**config.mk**
```make
export PLATFORM = ihp-sg13g2
export DESIGN_NAME = step_ctrl
export DESIGN_NICKNAME = d
export VERILOG_FILES = /design/src/rtl/step_ctrl.sv
export SDC_FILE = /design/constraint.sdc
export NUM_CORES = 1
export LEC_CHECK = 0
export BUFFER_PORTS_ARGS = -buffer_cell sg13g2_buf_1
export CAP_MARGIN = 40
export CORE_UTILIZATION = 45
export CTS_BUF_LIST = sg13g2_buf_16
export CTS_CLUSTER_SIZE = 8
export DETAILED_ROUTE_END_ITERATION = 7
export HOLD_SLACK_MARGIN = 0.12
export PLACE_DENSITY_LB_ADDON = 0.15
export REMOVE_ABC_BUFFERS = 1
export SETUP_SLACK_MARGIN = 0.15
export SKIP_LAST_GASP = 1
export SLEW_MARGIN = 20
export SYNTH_ARGS = -nofsm -noshare
export SYNTH_HDL_FRONTEND = slang
export SYNTH_SLANG_ARGS = --single-unit
```
**constraint.sdc**
```tcl
create_clock -name SC_clk -period 1.7 [get_ports SC_clk]
set_clock_uncertainty 0.15 [all_clocks]
set_input_delay 0.17 -clock SC_clk [delete_from_list [all_inputs] [get_ports SC_clk]]
set_output_delay 0.17 -clock SC_clk [all_outputs]
set_load 0.05 [all_outputs]
```
**src/rtl/step_ctrl.sv**
```systemverilog
// Button-driven CPU clock controller: single-step, free-run and PC-load ticks.
// Define STEP_CTRL_HALT_EN to stop ticking when the CPU raises its exception flag.
module step_ctrl #(
    parameter int DEB_W   = 16,
    parameter int HI_CYC  = 4,
    parameter int RUN_DIV = 25000000
) (
    input  logic        SC_clk,
    input  logic        SC_rst,
    input  logic        SC_btn_step,
    input  logic        SC_btn_run,
    input  logic        SC_btn_load,
    input  logic [7:0]  SC_pc_sw,
    input  logic        SC_halt,
    output logic        SC_cpu_clk,
    output logic        SC_cpu_load,
    output logic [7:0]  SC_cpu_pc,
    output logic [2:0]  SC_state,
    output logic [15:0] SC_tick_cnt
);

    localparam int PH_W = (2 * HI_CYC > 1) ? $clog2(2 * HI_CYC) : 1;
    localparam int PS_W = (RUN_DIV > 1) ? $clog2(RUN_DIV) : 1;
    localparam logic [PH_W-1:0] PH_LAST = PH_W'(2 * HI_CYC - 1);
    localparam logic [PH_W-1:0] PH_HI   = PH_W'(HI_CYC);
    localparam logic [PS_W-1:0] PS_LAST = PS_W'(RUN_DIV - 1);
    localparam int B_STEP = 0;
    localparam int B_RUN  = 1;
    localparam int B_LOAD = 2;

`ifdef STEP_CTRL_HALT_EN
    localparam bit HALT_EN = 1'b1;
`else
    localparam bit HALT_EN = 1'b0;
`endif

    typedef enum logic [2:0] {
        S_IDLE = 3'd0,
        S_STEP = 3'd1,
        S_RUN  = 3'd2,
        S_HALT = 3'd3,
        S_LOAD = 3'd4
    } state_t;

    logic [2:0]       sync1_q, sync2_q;
    logic [2:0]       lvl_q, lvl_d, lvl_dly_q;
    logic [2:0]       press_q, press_d;
    logic [DEB_W-1:0] cnt_q [3];
    logic [DEB_W-1:0] cnt_d [3];

    state_t           state_q, state_d;
    logic [7:0]       pc_q, pc_d;
    logic             load_q, load_d;
    logic             stop_q, stop_d;
    logic [PS_W-1:0]  psc_q, psc_d;
    logic             busy_q, busy_d;
    logic [PH_W-1:0]  ph_q, ph_d, ph_nx;
    logic             clk_q, clk_d;
    logic [15:0]      tcnt_q, tcnt_d;
    logic             launch, tick_done, halt_hit;

    // Debounce counts only while the synced input disagrees with the settled level.
    always_comb begin
        lvl_d = lvl_q;
        for (int i = 0; i < 3; i++) begin
            cnt_d[i] = '0;
            if (sync2_q[i] != lvl_q[i]) begin
                if (&cnt_q[i]) lvl_d[i] = sync2_q[i];
                else           cnt_d[i] = cnt_q[i] + 1'b1;
            end
        end
        press_d = lvl_q & ~lvl_dly_q;
    end

    always_ff @(posedge SC_clk) begin
        if (SC_rst) begin
            sync1_q   <= '0;
            sync2_q   <= '0;
            lvl_q     <= '0;
            lvl_dly_q <= '0;
            press_q   <= '0;
            for (int i = 0; i < 3; i++) cnt_q[i] <= '0;
        end else begin
            sync1_q   <= {SC_btn_load, SC_btn_run, SC_btn_step};
            sync2_q   <= sync1_q;
            lvl_q     <= lvl_d;
            lvl_dly_q <= lvl_q;
            press_q   <= press_d;
            for (int i = 0; i < 3; i++) cnt_q[i] <= cnt_d[i];
        end
    end

    assign tick_done = busy_q && (ph_q == PH_LAST);
    assign halt_hit  = HALT_EN && SC_halt;

    always_comb begin
        state_d = state_q;
        pc_d    = pc_q;
        load_d  = load_q;
        stop_d  = stop_q;
        psc_d   = '0;
        launch  = 1'b0;
        case (state_q)
            S_IDLE: begin
                stop_d = 1'b0;
                if (press_q[B_LOAD]) begin
                    pc_d    = SC_pc_sw;
                    load_d  = 1'b1;
                    state_d = S_LOAD;
                end else if (press_q[B_STEP]) begin
                    state_d = S_STEP;
                end else if (press_q[B_RUN]) begin
                    state_d = S_RUN;
                end
            end
            S_STEP: begin
                if (!busy_q) launch = 1'b1;
                else if (tick_done) state_d = halt_hit ? S_HALT : S_IDLE;
            end
            S_RUN: begin
                psc_d = (psc_q == PS_LAST) ? '0 : psc_q + 1'b1;
                if (press_q[B_RUN]) stop_d = 1'b1;
                // A stop request also blocks a tick that would launch in the same cycle.
                if (tick_done && halt_hit) begin
                    state_d = S_HALT;
                    stop_d  = 1'b0;
                    psc_d   = '0;
                end else if ((stop_q || press_q[B_RUN]) && (tick_done || !busy_q)) begin
                    state_d = S_IDLE;
                    stop_d  = 1'b0;
                    psc_d   = '0;
                end else if ((psc_q == '0) && (tick_done || !busy_q)) begin
                    launch = 1'b1;
                end
            end
            S_HALT: begin
                if (press_q[B_LOAD]) begin
                    pc_d    = SC_pc_sw;
                    load_d  = 1'b1;
                    state_d = S_LOAD;
                end
            end
            S_LOAD: begin
                if (!busy_q) begin
                    launch = 1'b1;
                end else if (tick_done) begin
                    load_d  = 1'b0;
                    state_d = S_IDLE;
                end
            end
            default: begin
                load_d  = 1'b0;
                state_d = S_IDLE;
            end
        endcase
    end

    // Tick engine: ph_q indexes the cycle within the tick; the first HI_CYC are high.
    always_comb begin
        busy_d = busy_q;
        ph_d   = ph_q;
        clk_d  = clk_q;
        tcnt_d = tcnt_q;
        ph_nx  = ph_q + 1'b1;
        if (launch) begin
            busy_d = 1'b1;
            ph_d   = '0;
            clk_d  = 1'b1;
            tcnt_d = tcnt_q + 16'd1;
        end else if (busy_q) begin
            if (tick_done) begin
                busy_d = 1'b0;
                ph_d   = '0;
                clk_d  = 1'b0;
            end else begin
                ph_d  = ph_nx;
                clk_d = (ph_nx < PH_HI);
            end
        end
    end

    always_ff @(posedge SC_clk) begin
        if (SC_rst) begin
            state_q <= S_IDLE;
            pc_q    <= '0;
            load_q  <= 1'b0;
            stop_q  <= 1'b0;
            psc_q   <= '0;
            busy_q  <= 1'b0;
            ph_q    <= '0;
            clk_q   <= 1'b0;
            tcnt_q  <= '0;
        end else begin
            state_q <= state_d;
            pc_q    <= pc_d;
            load_q  <= load_d;
            stop_q  <= stop_d;
            psc_q   <= psc_d;
            busy_q  <= busy_d;
            ph_q    <= ph_d;
            clk_q   <= clk_d;
            tcnt_q  <= tcnt_d;
        end
    end

    assign SC_cpu_clk  = clk_q;
    assign SC_cpu_load = load_q;
    assign SC_cpu_pc   = pc_q;
    assign SC_state    = state_q;
    assign SC_tick_cnt = tcnt_q;

endmodule

```
# Word level (Yosys, flattened, before mapping)
# Memory sizes are Yosys's and may differ from the RTL's.
# Cells that the tools add are included.
# W data, S select, Z words.
# totals
regBits,74
mem_bits_rw,48
inputBits,14
wordCells,112
mem_count,1
# op_classes
n_addsub,6
order_cmp,1
n_eq_ne,18
muxes,38
bitwise,7
n_reduce_logical,25
# memory_table
name,words,word_bits,read_ports,rd_ports_with_merged_regs,write_ports,line,rtl
cnt_q,3,16,3,0,3,48,logic [DEB_W-1:0] cnt_q [3];
# op_table
op,n
$mux W16,9
$add A16 B1 Y16 const B,4
$reduce_and A17 Y1,3
$reduce_and A16 Y1,3
$add A25 B1 Y25 const B,1
$eq A25 B25 Y1 const B,1
$logic_not A25 Y1,1
$mux W3,8
$mux W1,17
$pmux W3 S4,1
$ne A2 B2 Y1 const B,4
$reduce_or A2 Y1,4
$eq A3 B2 Y1 const B,2
$eq A3 B3 Y1 const B,2
$ne A2 B1 Y1 const B,3
$reduce_and A5 Y1,1
$ne A4 B4 Y1 const B,1
$pmux W1 S2,2
$reduce_and A2 Y1,2
$reduce_and A4 Y1,1
$reduce_bool A2 Y1,2
$reduce_or A4 Y1,1
$add A3 B1 Y3 const B,1
$and A3 B3 Y3,1
other kinds (12),20

# Logic depth before layout (Yosys ltp)
# Gate-level depths: netlist (run 1).
# logic_depth
depth_word,8
mapped_depth,9
mapped_depth_nobuf,6

# Worst setup path after synthesis (run 1)
# Ideal clock, no wire load.
# synth_path
kind,flip-flop to flip-flop
start,register tcnt_q[2] (netlist: SC_tick_cnt[2])
end,register tcnt_q[15] (netlist: SC_tick_cnt[15])
setup_ns,0.122
arrival_time_ns,1.282
required_ns,1.428
setup_slack_ns,0.146
stages_incl_launch_ff,7
n_path_buf,0
cell_sequence,dfrbpq_1 > nand4_1 > nor2_1 > and2_1 > nand4_1 > nor3_1 > mux2_1
# synth_via
elab_chain_cells,1
# synth_lines
item,line,rtl
from (decl),59,"logic [15:0] tcnt_q, tcnt_d;"
from (signal assigned),202,tcnt_q <= tcnt_d;
$add A16 B1 Y16,169,tcnt_d = tcnt_q + 16'd1;
# No other way between the ends.
# A chain may end at the register's enable or synchronous reset.

# Final worst setup path (run 1)
# layout_path
start,register psc_q[21]
end,register tcnt_q[13] (netlist: SC_tick_cnt[13])
# layout_via
elab_chain_cells,5
# layout_lines
item,line,rtl
from (decl),55,"logic [PS_W-1:0] psc_q, psc_d;"
from (signal assigned),198,psc_q <= psc_d;
$logic_not A25 Y1,132,end else if ((psc_q == '0) && (tick_done || !busy_q)) begin
$logic_and A1 B1 Y1,132,
$mux W1,132,
$mux W1,128,end else if ((stop_q || press_q[B_RUN]) && (tick_done || !busy_q)) begin
$pmux W1 S2,103,case (state_q)
# No other way between the ends.

==> results list, run 1 <==
- Of all cell types, the one taking the most synthesized area is dfrbpq_1.
- The die is roughly 190 um wide.
- Register-to-register setup slack: 160 ps
- Entering global routing, the biggest net connects 17 pins.
- Number of global-route vias before repair: ~4.4k
- Max-Slew Margin vs Limit: 0.898
- Remaining global-route overflow: 0
- Num ports: 43
- The later pin in the worst-skew pair is clocked with a latency of approximately 290 ps.
- Dividing the detail-routed via count by the number of cells gives between 5 and 6.
- The setup path with the least slack is of type reg -> reg.
- For the finished layout, the period the worst path requires is roughly 1500 ps.
- Of the post-synthesis cell area, the dominant cell type holds 0.564.
- The initial antenna violation count was 0.
- Hold Slack: ~140 ps
* Tap cell count: 0
* Total negative slack: 0 ps
* Peak supply drop: around 5.4 mV
* Detailed placement HPWL: between 10 and 15 mm
- RSZ-0062 raised after global routing: yes
- The max-slew violation count was 0.
- Final routed wirelength across all metal layers: ~16 mm
- Failing checks: fanout limit
* Cell count after placement: between 700 and 800
- Floorplan row count: 40
- CTS clock-pin slew for the worst setup and hold paths: around 20 ps
- Excluding fillers, the count of instances in the completed layout stands at approximately 830.
- Prior to clock tree synthesis, the placed netlist has a worst setup slack of 56.2 ps.
- Max Fanout on Critical Path: 6
- Worst Path Arrival: between 1500 and 2000 ps
- For this run, the detailed router's first-pass iteration total came to 4.
- The startpoint identified for the worst register-to-register timing path is psc_q[21].
- Setup violations remaining at the end of the flow were counted as 0.
- In this run the worst setup path terminates at SC_tick_cnt[13].
* Commonest non-fill, non-tap cell in the layout: tiehi
* Placed standard-cell area: about 12,000 sq um
- At the end of routability-driven placement, the weighted congestion stood at roughly 0.48.
* Syn. warnings: 2
- Cell area after synthesis: 10,600 sq um
* Maximum Capacitance Violations: 0
- After technology mapping, the gate count stands at 574.
- The netlist uses 32 different library cells.
- Summing internal, switching and leakage power gives about 9.5 mW.
- Final hold violation count: 0
- TritonCTS clock tree: built
- For this run, the share of the core covered by cells in the final layout is 0.633.
- The first global-routing pass estimated about 26 mm of wire.
- The tree built by TritonCTS fans out to around 120 sinks.
- Data on the critical path is required at its endpoint by 1710 ps.
- Among all flip-flop cells after synthesis, the most frequent one is dfrbpq_1.
- The number of clock buffers added by TritonCTS is slightly below 50.
- Detailed routing inserted a total of 4,266 vias.
- Run status: finished, violations left
- Static timing analysis puts the maximum clock frequency at 0.648 GHz.
* Synth area leaders: dfrbpq_1, xor2_1, nor2_1, xnor2_1, nand2_1
- Die height: 188 um
- Number of nets with antenna violations after routing: 0
- In the finished design, the share of the clock period the worst path needs comes to 0.908.
* Starting Density: 0.458
* Routed WL per cell: slightly below 20 um
- In this run the most used layer during global routing was Metal2.
- The finished cells cover ~15,000 sq um.
- Commonest cells after routing, fill and taps aside: tiehi, dfrbpq_1, nor2_1
* H-tree depth: 5
- Measured in cells, the most critical reg-to-reg path has a length of 7.
* Sequential-to-total area share from yosys stat: 0.564
* Final worst-path setup slack: approximately 160 ps
* End of the worst register-to-register path: SC_tick_cnt[13]
* GR Util All Layers: 0.0626
* Average footprint of a synthesized cell: about 18 sq um
- Actual slew at the worst max-slew pin: ~260 ps
- STA classifies the critical path startpoint as a flop.
- In this run the deepest clock path goes through 3 buffers.
- At the end of the flow, the number of nets in the layout was 844.
- Relative to the synthesized area, the layout overhead comes to 38.3%.
- Metal2 track demand over resource: 0.168
- Worst hold path type: reg -> reg
- Ratio of cells with drive above 1 in the final layout: 0.152
- Metal4 routing resource usage after global routing: 0
* Leakage dissipation: around 640 nW
- Type of element capturing the critical path: flop
* Core Footprint: approximately 23,000 sq um
- The max-fanout violation count is 1.
- Global-route track usage on Metal3: 0.0914
* CTS Root Buffer Type: buf_16
* P per Cell Area: between 600 and 700 nW/um^2
- Number of buffers added on ports: 41
- Number of antenna repair diodes: 0
- DRC errors left: 0
* Die Outline Area: between 30,000 and 40,000 sq um
- Critical Path Start: psc_q[21]
- FF+latch count, synth: roughly 120
* DRT iter0 DRCs: between 150 and 200
metal layers:
metal / routed length (um) / part of all wire
Metal4: 63 / 0.0039
Metal5: 0 / 0
Metal2: 9600 / 0.60
Metal3: 6350 / 0.40
kinds of logic (layout without fill, tap and decap cells):
group / after synthesis / in the layout / synth area share
AO/OA/AOI/OAI: 48 / 48 / 0.0411
XOR/XNOR: 79 / 79 / 0.108
buffers and inverters: 44 / 183 / 0.0411
flip-flops: 122 / 122 / 0.564
multiplexers: 4 / 4 / 0.00685
other: 1 / 122 / 0.000685
AND/OR/NAND/NOR: 276 / 276 / 0.238
worst max-delay path, cell delays in order (launching register included):
cell      delay (ps)
dfrbpq_2         190
nor4_2           180
nand4_1          160
nor4_2           240
o21ai_1          130
buf_2            130
or3_1            170
a21oi_2           70
Yosys cell counts (all sizes together) (5+ instances only):
| cell type | instances |
|---|---|
| nand2b | 16 |
| dfrbpq | 122 |
| nor3 | 13 |
| inv | 14 |
| and4 | 5 |
| nor4 | 10 |
| nor2 | 98 |
| o21ai | 19 |
| a21oi | 29 |
| xor2 | 48 |
| xnor2 | 31 |
| nand3 | 30 |
| or3 | 13 |
| buf | 30 |
| nand4 | 20 |
| nor2b | 16 |
| nand2 | 40 |
| and2 | 9 |
registers in the layout (all words and copies together) (netlist names):
register     count
sync2_q          3
cnt_q           48
SC_cpu_load      1
press_q          3
busy_q           1
SC_cpu_pc        8
sync1_q          3
stop_q           1
lvl_q            3
SC_cpu_clk       1
SC_tick_cnt     16
SC_state         3
ph_q             3
lvl_dly_q        3
psc_q           25
worst min path at each step:
stage               depth (start not counted)          from               to  slack, ps
detailed placement                          1  lvl_dly_q[2]       press_q[2]         70
finish                                      2    press_q[0]      SC_state[0]        140
floorplan                                   1  lvl_dly_q[0]       press_q[0]         60
global route                                2    press_q[0]      SC_state[0]        150
CTS                                         3        SC_rst  SC_tick_cnt[12]        140
global placement                            1  lvl_dly_q[0]       press_q[0]         70
where the power goes:
| part | switching [mW] | total, mW | internal (mW) |
|---|---|---|---|
| Combinational | 0.0577 | 0.0957 | 0.0379 |
| Clock | 1.31 | 5.49 | 4.17 |
| Sequential | 0.00293 | 3.91 | 3.91 |
cell type report:
type	count	area, sq um
Fill cell	1126	8490
Sequential cell	122	6000
Multi-Input combinational cell	407	4290
Clock buffer	49	2220
Timing Repair Buffer	114	1150
Tie cell	122	885
Inverter	14	76.2
Clock inverter	6	32.7
repair_timing:
action	in CTS	in global routing
endpoints found under the setup margin	41	65
hold endpoints to repair	20	0
pin swaps	7	26
hold buffers	20	0
setup buffers	6	15
resized for setup	12	40
(Power assumes the default switching activity.)
==> run 2, diff against run 1 <==
--- a/config.mk
+++ b/config.mk
@@ -18,3 +18,2 @@
 export SKIP_LAST_GASP = 1
-export SLEW_MARGIN = 20
 export SYNTH_ARGS = -nofsm -noshare
==> constraint.sdc (replaced) <==
create_clock -name SC_clk -period 1.7 [get_ports SC_clk]
set_clock_uncertainty 0.15 [all_clocks]
set_input_delay 0 -clock SC_clk [delete_from_list [all_inputs] [get_ports SC_clk]]
set_output_delay 0 -clock SC_clk [all_outputs]
set_load 0.05 [all_outputs]
==> run 2 against run 1 <==
Effect of this change: the flow still finishes with violations (fanout limit); non-clock buffer count up 35; highest routed layer unchanged; combinational power grew 13%; largest power group unchanged; via count rose by 2.2%; cell count rose by 4.2%; worst hold slack improved by 4.5 ps; critical path depth unchanged; die area unchanged; clock-buffer cell count unchanged; setup slack worse by 15 ps; final area up 1.5%; global-route usage grew 0.20 points; sequential power about the same.
==> results list, run 2 (synthesis gave the netlist of run 1 again) <==
- Run status: finished, violations left
- Failing checks: fanout limit
- TritonCTS clock tree: built
- The congestion estimate from routability-driven global placement came to 0.482.
- STA classifies the critical path endpoint as a flop.
- Required time reported for the critical path endpoint: around 1700 ps
- Setup violations remaining at the end of the flow were counted as 0.
* First-pass DRT Iterations: 4
- The floorplan step set the die width to ~190 um.
- Maximum Capacitance Violations: 0
- In the finished design, the share of the clock period the worst path needs comes to 0.917.
- The path class of the tightest hold or removal check is reg -> reg.
- Vias after detailed routing: 4,361
* Clock tree sinks: 122
- Die height: roughly 190 um
- CTS clock-pin slew for the worst setup and hold paths: 20 ps
* Floorplan row count: 40
- H-tree depth: 5
- First-pass GRT wire length: 27.2 mm
- Vias per Instance: approximately 5
* Max-Slew Margin vs Limit: 0.902
- 43 I/O pins were placed.
* Worst Path Arrival: roughly 1600 ps
- Port buffering added approximately 40 buffers.
- In this run the worst path has a maximum fanout of 3.
- Final routed wirelength across all metal layers: between 15 and 20 mm
* Remaining global-route overflow: 0
- RSZ-0062 raised after global routing: yes
- Dividing total power by cell area gives a power density of roughly 640 nW/um^2.
* Commonest cells after routing, fill and taps aside: tiehi, dfrbpq_1, buf_1
- Number of nets with antenna violations after routing: 0
* Commonest non-fill, non-tap cell in the layout: tiehi
- Dividing the detail-routed wire length by the instance count gives approximately 19 um.
* Achievable clock frequency: 0.642 GHz
- Pins over their fanout limit: 1
- Number of global-route vias before repair: 4,505
* Core Footprint: ~23,000 sq um
- Final total power: around 9.5 mW
* Total negative slack: 0 ps
* Starting Density: 0.458
- Max-slew violations: 0
- The flow inserted 0 tap cells.
* Startpoint class of the critical path: flop
- Peak supply drop: between 7 and 8 mV
- CTS Root Buffer Type: buf_16
- Relative to the synthesized area, the layout overhead comes to 40.4%.
* Die Outline Area: 35,500 sq um
- Of the cells placed in the final design, the portion with a size suffix greater than 1 is 0.125.
- Detailed-routing wirelength on Metal2: 10.2 mm
* GR Util All Layers: 0.0646
- Reg with most FFs: cnt_q
- The clock passes through at most 3 buffers.
- Clock tree synthesis inserted a total of 49 buffers.
* Routed wl Metal4: 159 um
* Flip-flop count of the largest register after layout: between 40 and 50
- The final layout contains ~900 nets.
- Actual slew at the worst max-slew pin: approximately 250 ps
- The worst path in the final design needs a cycle of between 1500 and 2000 ps, including I/O delays and setup.
- 0 antenna diodes ended up in the layout.
- Entering global routing, the biggest net connects 17 pins.
- The hold violation total from the final report was 0.
* DRC errors left: 0
- In this run, the number of DRC markers left after iteration 0 of detailed routing was 210.
- Critical path type: reg -> reg
- The analysis attributes to cell leakage a power of approximately 640 nW.
- The detailed router used layers up to and including Metal4.
* Metal3 routed WL: 6.34 mm
* Detailed placement HPWL: 11.1 mm
* Initial antenna violation count: 0
* Later-pin clock latency in the skew report: approximately 280 ps
-- run 2: cell types whose count changed in the layout (fill, tap and decap cells not counted), sizes merged --
cell	delta
dlygate4sd3	+10
buf	+25
-- run 2: path summary, 6_finish.rpt --
check / from / slack [ps] / depth (start not counted) / to
worst min-delay path: SC_cpu_pc[3] / 150 / 2 / SC_cpu_pc[3]
worst max register to register: psc_q[7] / 140 / 7 / SC_tick_cnt[15]
worst min register to register: SC_cpu_pc[3] / 150 / 2 / SC_cpu_pc[3]
worst max-delay path: psc_q[7] / 140 / 7 / SC_tick_cnt[15]
-- run 2: power by group --
group,switching [mW],total (mW),internal [mW]
Combinational,0.0583,0.108,0.0495
Clock,1.32,5.50,4.17
Sequential,0.00284,3.91,3.91
-- run 2: critical path, cell delays in order (launching register included) --
cell	delay (ps)
dfrbpq_2	190
nor4_2	180
nand4_1	160
nor4_2	240
o21ai_1	140
buf_1	100
nor3_2	90
mux2_1	190
-- run 2: metrics by stage --
step                       util  hold slack, ps  worst slack (ps)  cells  cell area [sq um]
after floorplan               -           -97.3             -36.8    665              11100
after global placement    0.507            5.11               108    745              11700
after detailed placement  0.507            8.57              80.5    745              11700
after CTS                 0.630             151               143    842              14600
after global routing      0.643             165              57.3    869              14900
final                     0.643             147               141    869              14900
-- run 2: final cells by class --
type	instances	area [sq um]
inverters	14	76.2
repair buffers	149	1430
multi-input cells	407	4230
tie cells	122	885
fillers	1070	8270
clock buffers	49	2220
flip-flops and latches	122	6000
clock inverters	6	32.7
-- run 2: what timing repair did --
item                                    4_1_cts  5_1_grt
endpoints found under the setup margin       48       66
endpoints found under the hold margin        40        0
hold buffers                                 30        0
setup buffers                                12       27
gates resized for setup                      11       22
cloned                                        0        0
pin swaps                                    11       21
-- run 2: layer usage --
metal	up-vias	global-route usage
Metal1	2469	-
Metal3	36	0.0913
Metal2	1856	0.177
Metal4	0	0
Metal5	-	0
==> run 3, diff against run 2 <==
- CORE_UTILIZATION: 45 -> 59
==> run 3 against run 2 <==
Effect of this change: the run still ends with fanout limit unresolved; sequential share of layout area is 0.26 points lower; cell count down 1.4%; flip-flop and latch count did not move; highest routed layer is now Metal5.
==> results list, run 3 (synthesis gave the netlist of run 1 again) <==
- Run status: finished, violations left
- The final reports fail on fanout limit.
- The worst setup path is launched from a flop.
- In this run the critical register-to-register path is captured at SC_tick_cnt[13].
- Commonest cells after routing, fill and taps aside: tiehi, dfrbpq_1, buf_1
* CTS clock-pin slew for the worst setup and hold paths: around 20 ps
- Area added between synthesis and finish: 41.3%
- In the final layout, the multi-input gates occupy around 4300 sq um.
- The min-delay analysis places its worst path in the category reg -> reg.
- The most critical setup path has its endpoint at SC_tick_cnt[13].
- Pin count of the biggest net entering global routing: 17
* H-tree depth: 5
- Leakage dissipation: between 300 and 400 nW
* Starting Density: 0.600
- Setup repair after global routing could not meet its margin everywhere.
- Reg with most FFs: cnt_q
- The initialized floorplan defines 35 standard-cell rows.
* Max-slew violations: 0
* Max Fanout on Critical Path: 8
- STA puts the critical path data arrival time at approximately 1700 ps.
- Path depth of the worst reg2reg path: 8
- Across every metal layer, demand over resource in global routing totals 0.0886.
- Critical path type: reg -> reg
- In this run, placement finished with an instance count of 742.
* Register-to-register setup slack: 30 ps
* Detailed placement HPWL: about 11 mm
- TritonCTS clock tree: built
- Number of global-route vias before repair: between 4k and 5k
* Net total in the final layout: a little under 900
* Ratio of cells with drive above 1 in the final layout: 0.162
- Core Footprint: 17,700 sq um
- Summed over all nets, wire length on Metal3 after detailed routing comes to roughly 7.0 mm.
* Commonest non-fill, non-tap cell in the layout: tiehi
* Routed wl Metal4: around 1000 um
* First-pass GRT wire length: 29.4 mm
* Critical Path Start: psc_q[7]
- Count of endpoints failing setup in the final report: 0
- DRC errors left: 0
* Worst hold path startpoint: sync1_q[1]
- Number of stages on the worst hold path: 1
- Counting I/O delays and the setup requirement, the final critical path takes around 1700 ps.
- Num ports: 43
- For this block, wires on Metal2 add up to approximately 12 mm.
- The first TritonRoute pass finished after 5 iterations.
* Number of nets with antenna violations after routing: 0
* Routed WL per cell: ~24 um
- Layout Cells excl Fill: between 800 and 900
* Number of antenna repair diodes: 0
- Die Outline Area: 28,600 sq um
- Number of buffers added on ports: 41
- At the worst endpoint, the required time is between 1500 and 2000 ps.
- Actual slew at the worst max-slew pin: about 290 ps
- No sink is reached through more buffers than the 3 on the longest clock path.
* Clock tree sinks: about 120
- P per Cell Area: about 640 nW/um^2
* Initial antenna violation count: 0
* Final total power: about 9.6 mW
- Register Area: around 6000 sq um
* TritonCTS buffer count: around 50
- Die W: 169 um
* Post-route fraction of the period consumed by the critical path: 0.983
- The congestion estimate from routability-driven global placement came to between 0.4 and 0.5.
- Type of element capturing the critical path: flop
- Number of fill cells in the layout: 530
- Max-Slew Margin vs Limit: 0.884
- From bottom edge to top edge, the die measures about 170 um.
- Global routing finished with a remaining overflow of 0.
* Later-pin clock latency in the skew report: around 280 ps
* Flip-flop count of the largest register after layout: 48
- Vias after detailed routing: ~4.8k
* Tap cell count: 0
* Maximum Capacitance Violations: 0
- The max-fanout violation count is 1.
- Reg-to-reg startpoint: psc_q[7]
- Dividing the detail-routed via count by the number of cells gives roughly 5.6.
- DRT iter0 DRCs: 284
* CTS Root Buffer Type: buf_16
- Final hold violation count: 0
- Peak supply drop: approximately 13 mV
- Summed over all layers, the routed wires come to just over 20 mm.
* Achievable clock frequency: between 0.5 and 0.6 GHz
## run 3: cell types whose count changed in the layout (fill, tap and decap cells not counted), sizes merged
cell / delta
buf: -8
dlygate4sd3: -4
## run 3: layer usage
layer / vias up / GRT usage / part of all wire
Metal4: 2 / 0.00176 / 0.049
Metal5: - / 0 / 0.00059
Metal2: 2188 / 0.258 / 0.60
Metal3: 162 / 0.112 / 0.35
Metal1: 2448 / - / -
## run 3: report_power, final
group          switching [mW]  total [mW]  internal, mW
Clock                    1.37        5.55          4.18
Sequential            0.00349        3.91          3.91
Combinational          0.0639       0.109        0.0453
## run 3: layout make-up
class                   instances  area share
multi-input cells             407       0.290
repair buffers                137      0.0949
clock buffers                  49       0.148
tie cells                     122      0.0591
clock inverters                 6     0.00218
inverters                      14     0.00509
flip-flops and latches        122       0.401
## run 3: critical path, cell delays in order (launching register included)
cell      delay [ps]
dfrbpq_1         210
nor4_2           200
nand4_1          180
nor4_2           240
o21ai_1          170
buf_2            150
buf_1             90
o21ai_1          100
a21oi_1           80
## run 3: per-stage QoR
step / utilization / worst slack [ps] / hold slack, ps / area, sq um / TNS [ps]
after floorplan: - / -36.8 / -97.3 / 11100 / -853
after global placement: 0.662 / 82.5 / -0.000985 / 11700 / 0
after detailed placement: 0.662 / 51.7 / 1.48 / 11700 / 0
after CTS: 0.821 / 129 / 121 / 14500 / 0
after global routing: 0.849 / -41.7 / 127 / 15000 / -41.7
final: 0.849 / 29.4 / 121 / 15000 / 0
## run 3: repair_timing
| action | in CTS | in global routing |
|---|---|---|
| pin swaps | 10 | 40 |
| endpoints found under the setup margin | 42 | 61 |
| gates resized for setup | 11 | 66 |
| hold endpoints to repair | 40 | 0 |
| hold buffers | 26 | 0 |
| setup buffers | 13 | 21 |
## run 3: how the worst min path moves through the flow
stage | slack [ps] | to
final | 120 | sync2_q[1]
after global routing | 130 | sync2_q[1]
after CTS | 120 | SC_cpu_pc[1]
after detailed placement | 1 | sync1_q[0]
after global placement | -0.001 | sync1_q[1]
after floorplan | -100 | SC_cpu_clk
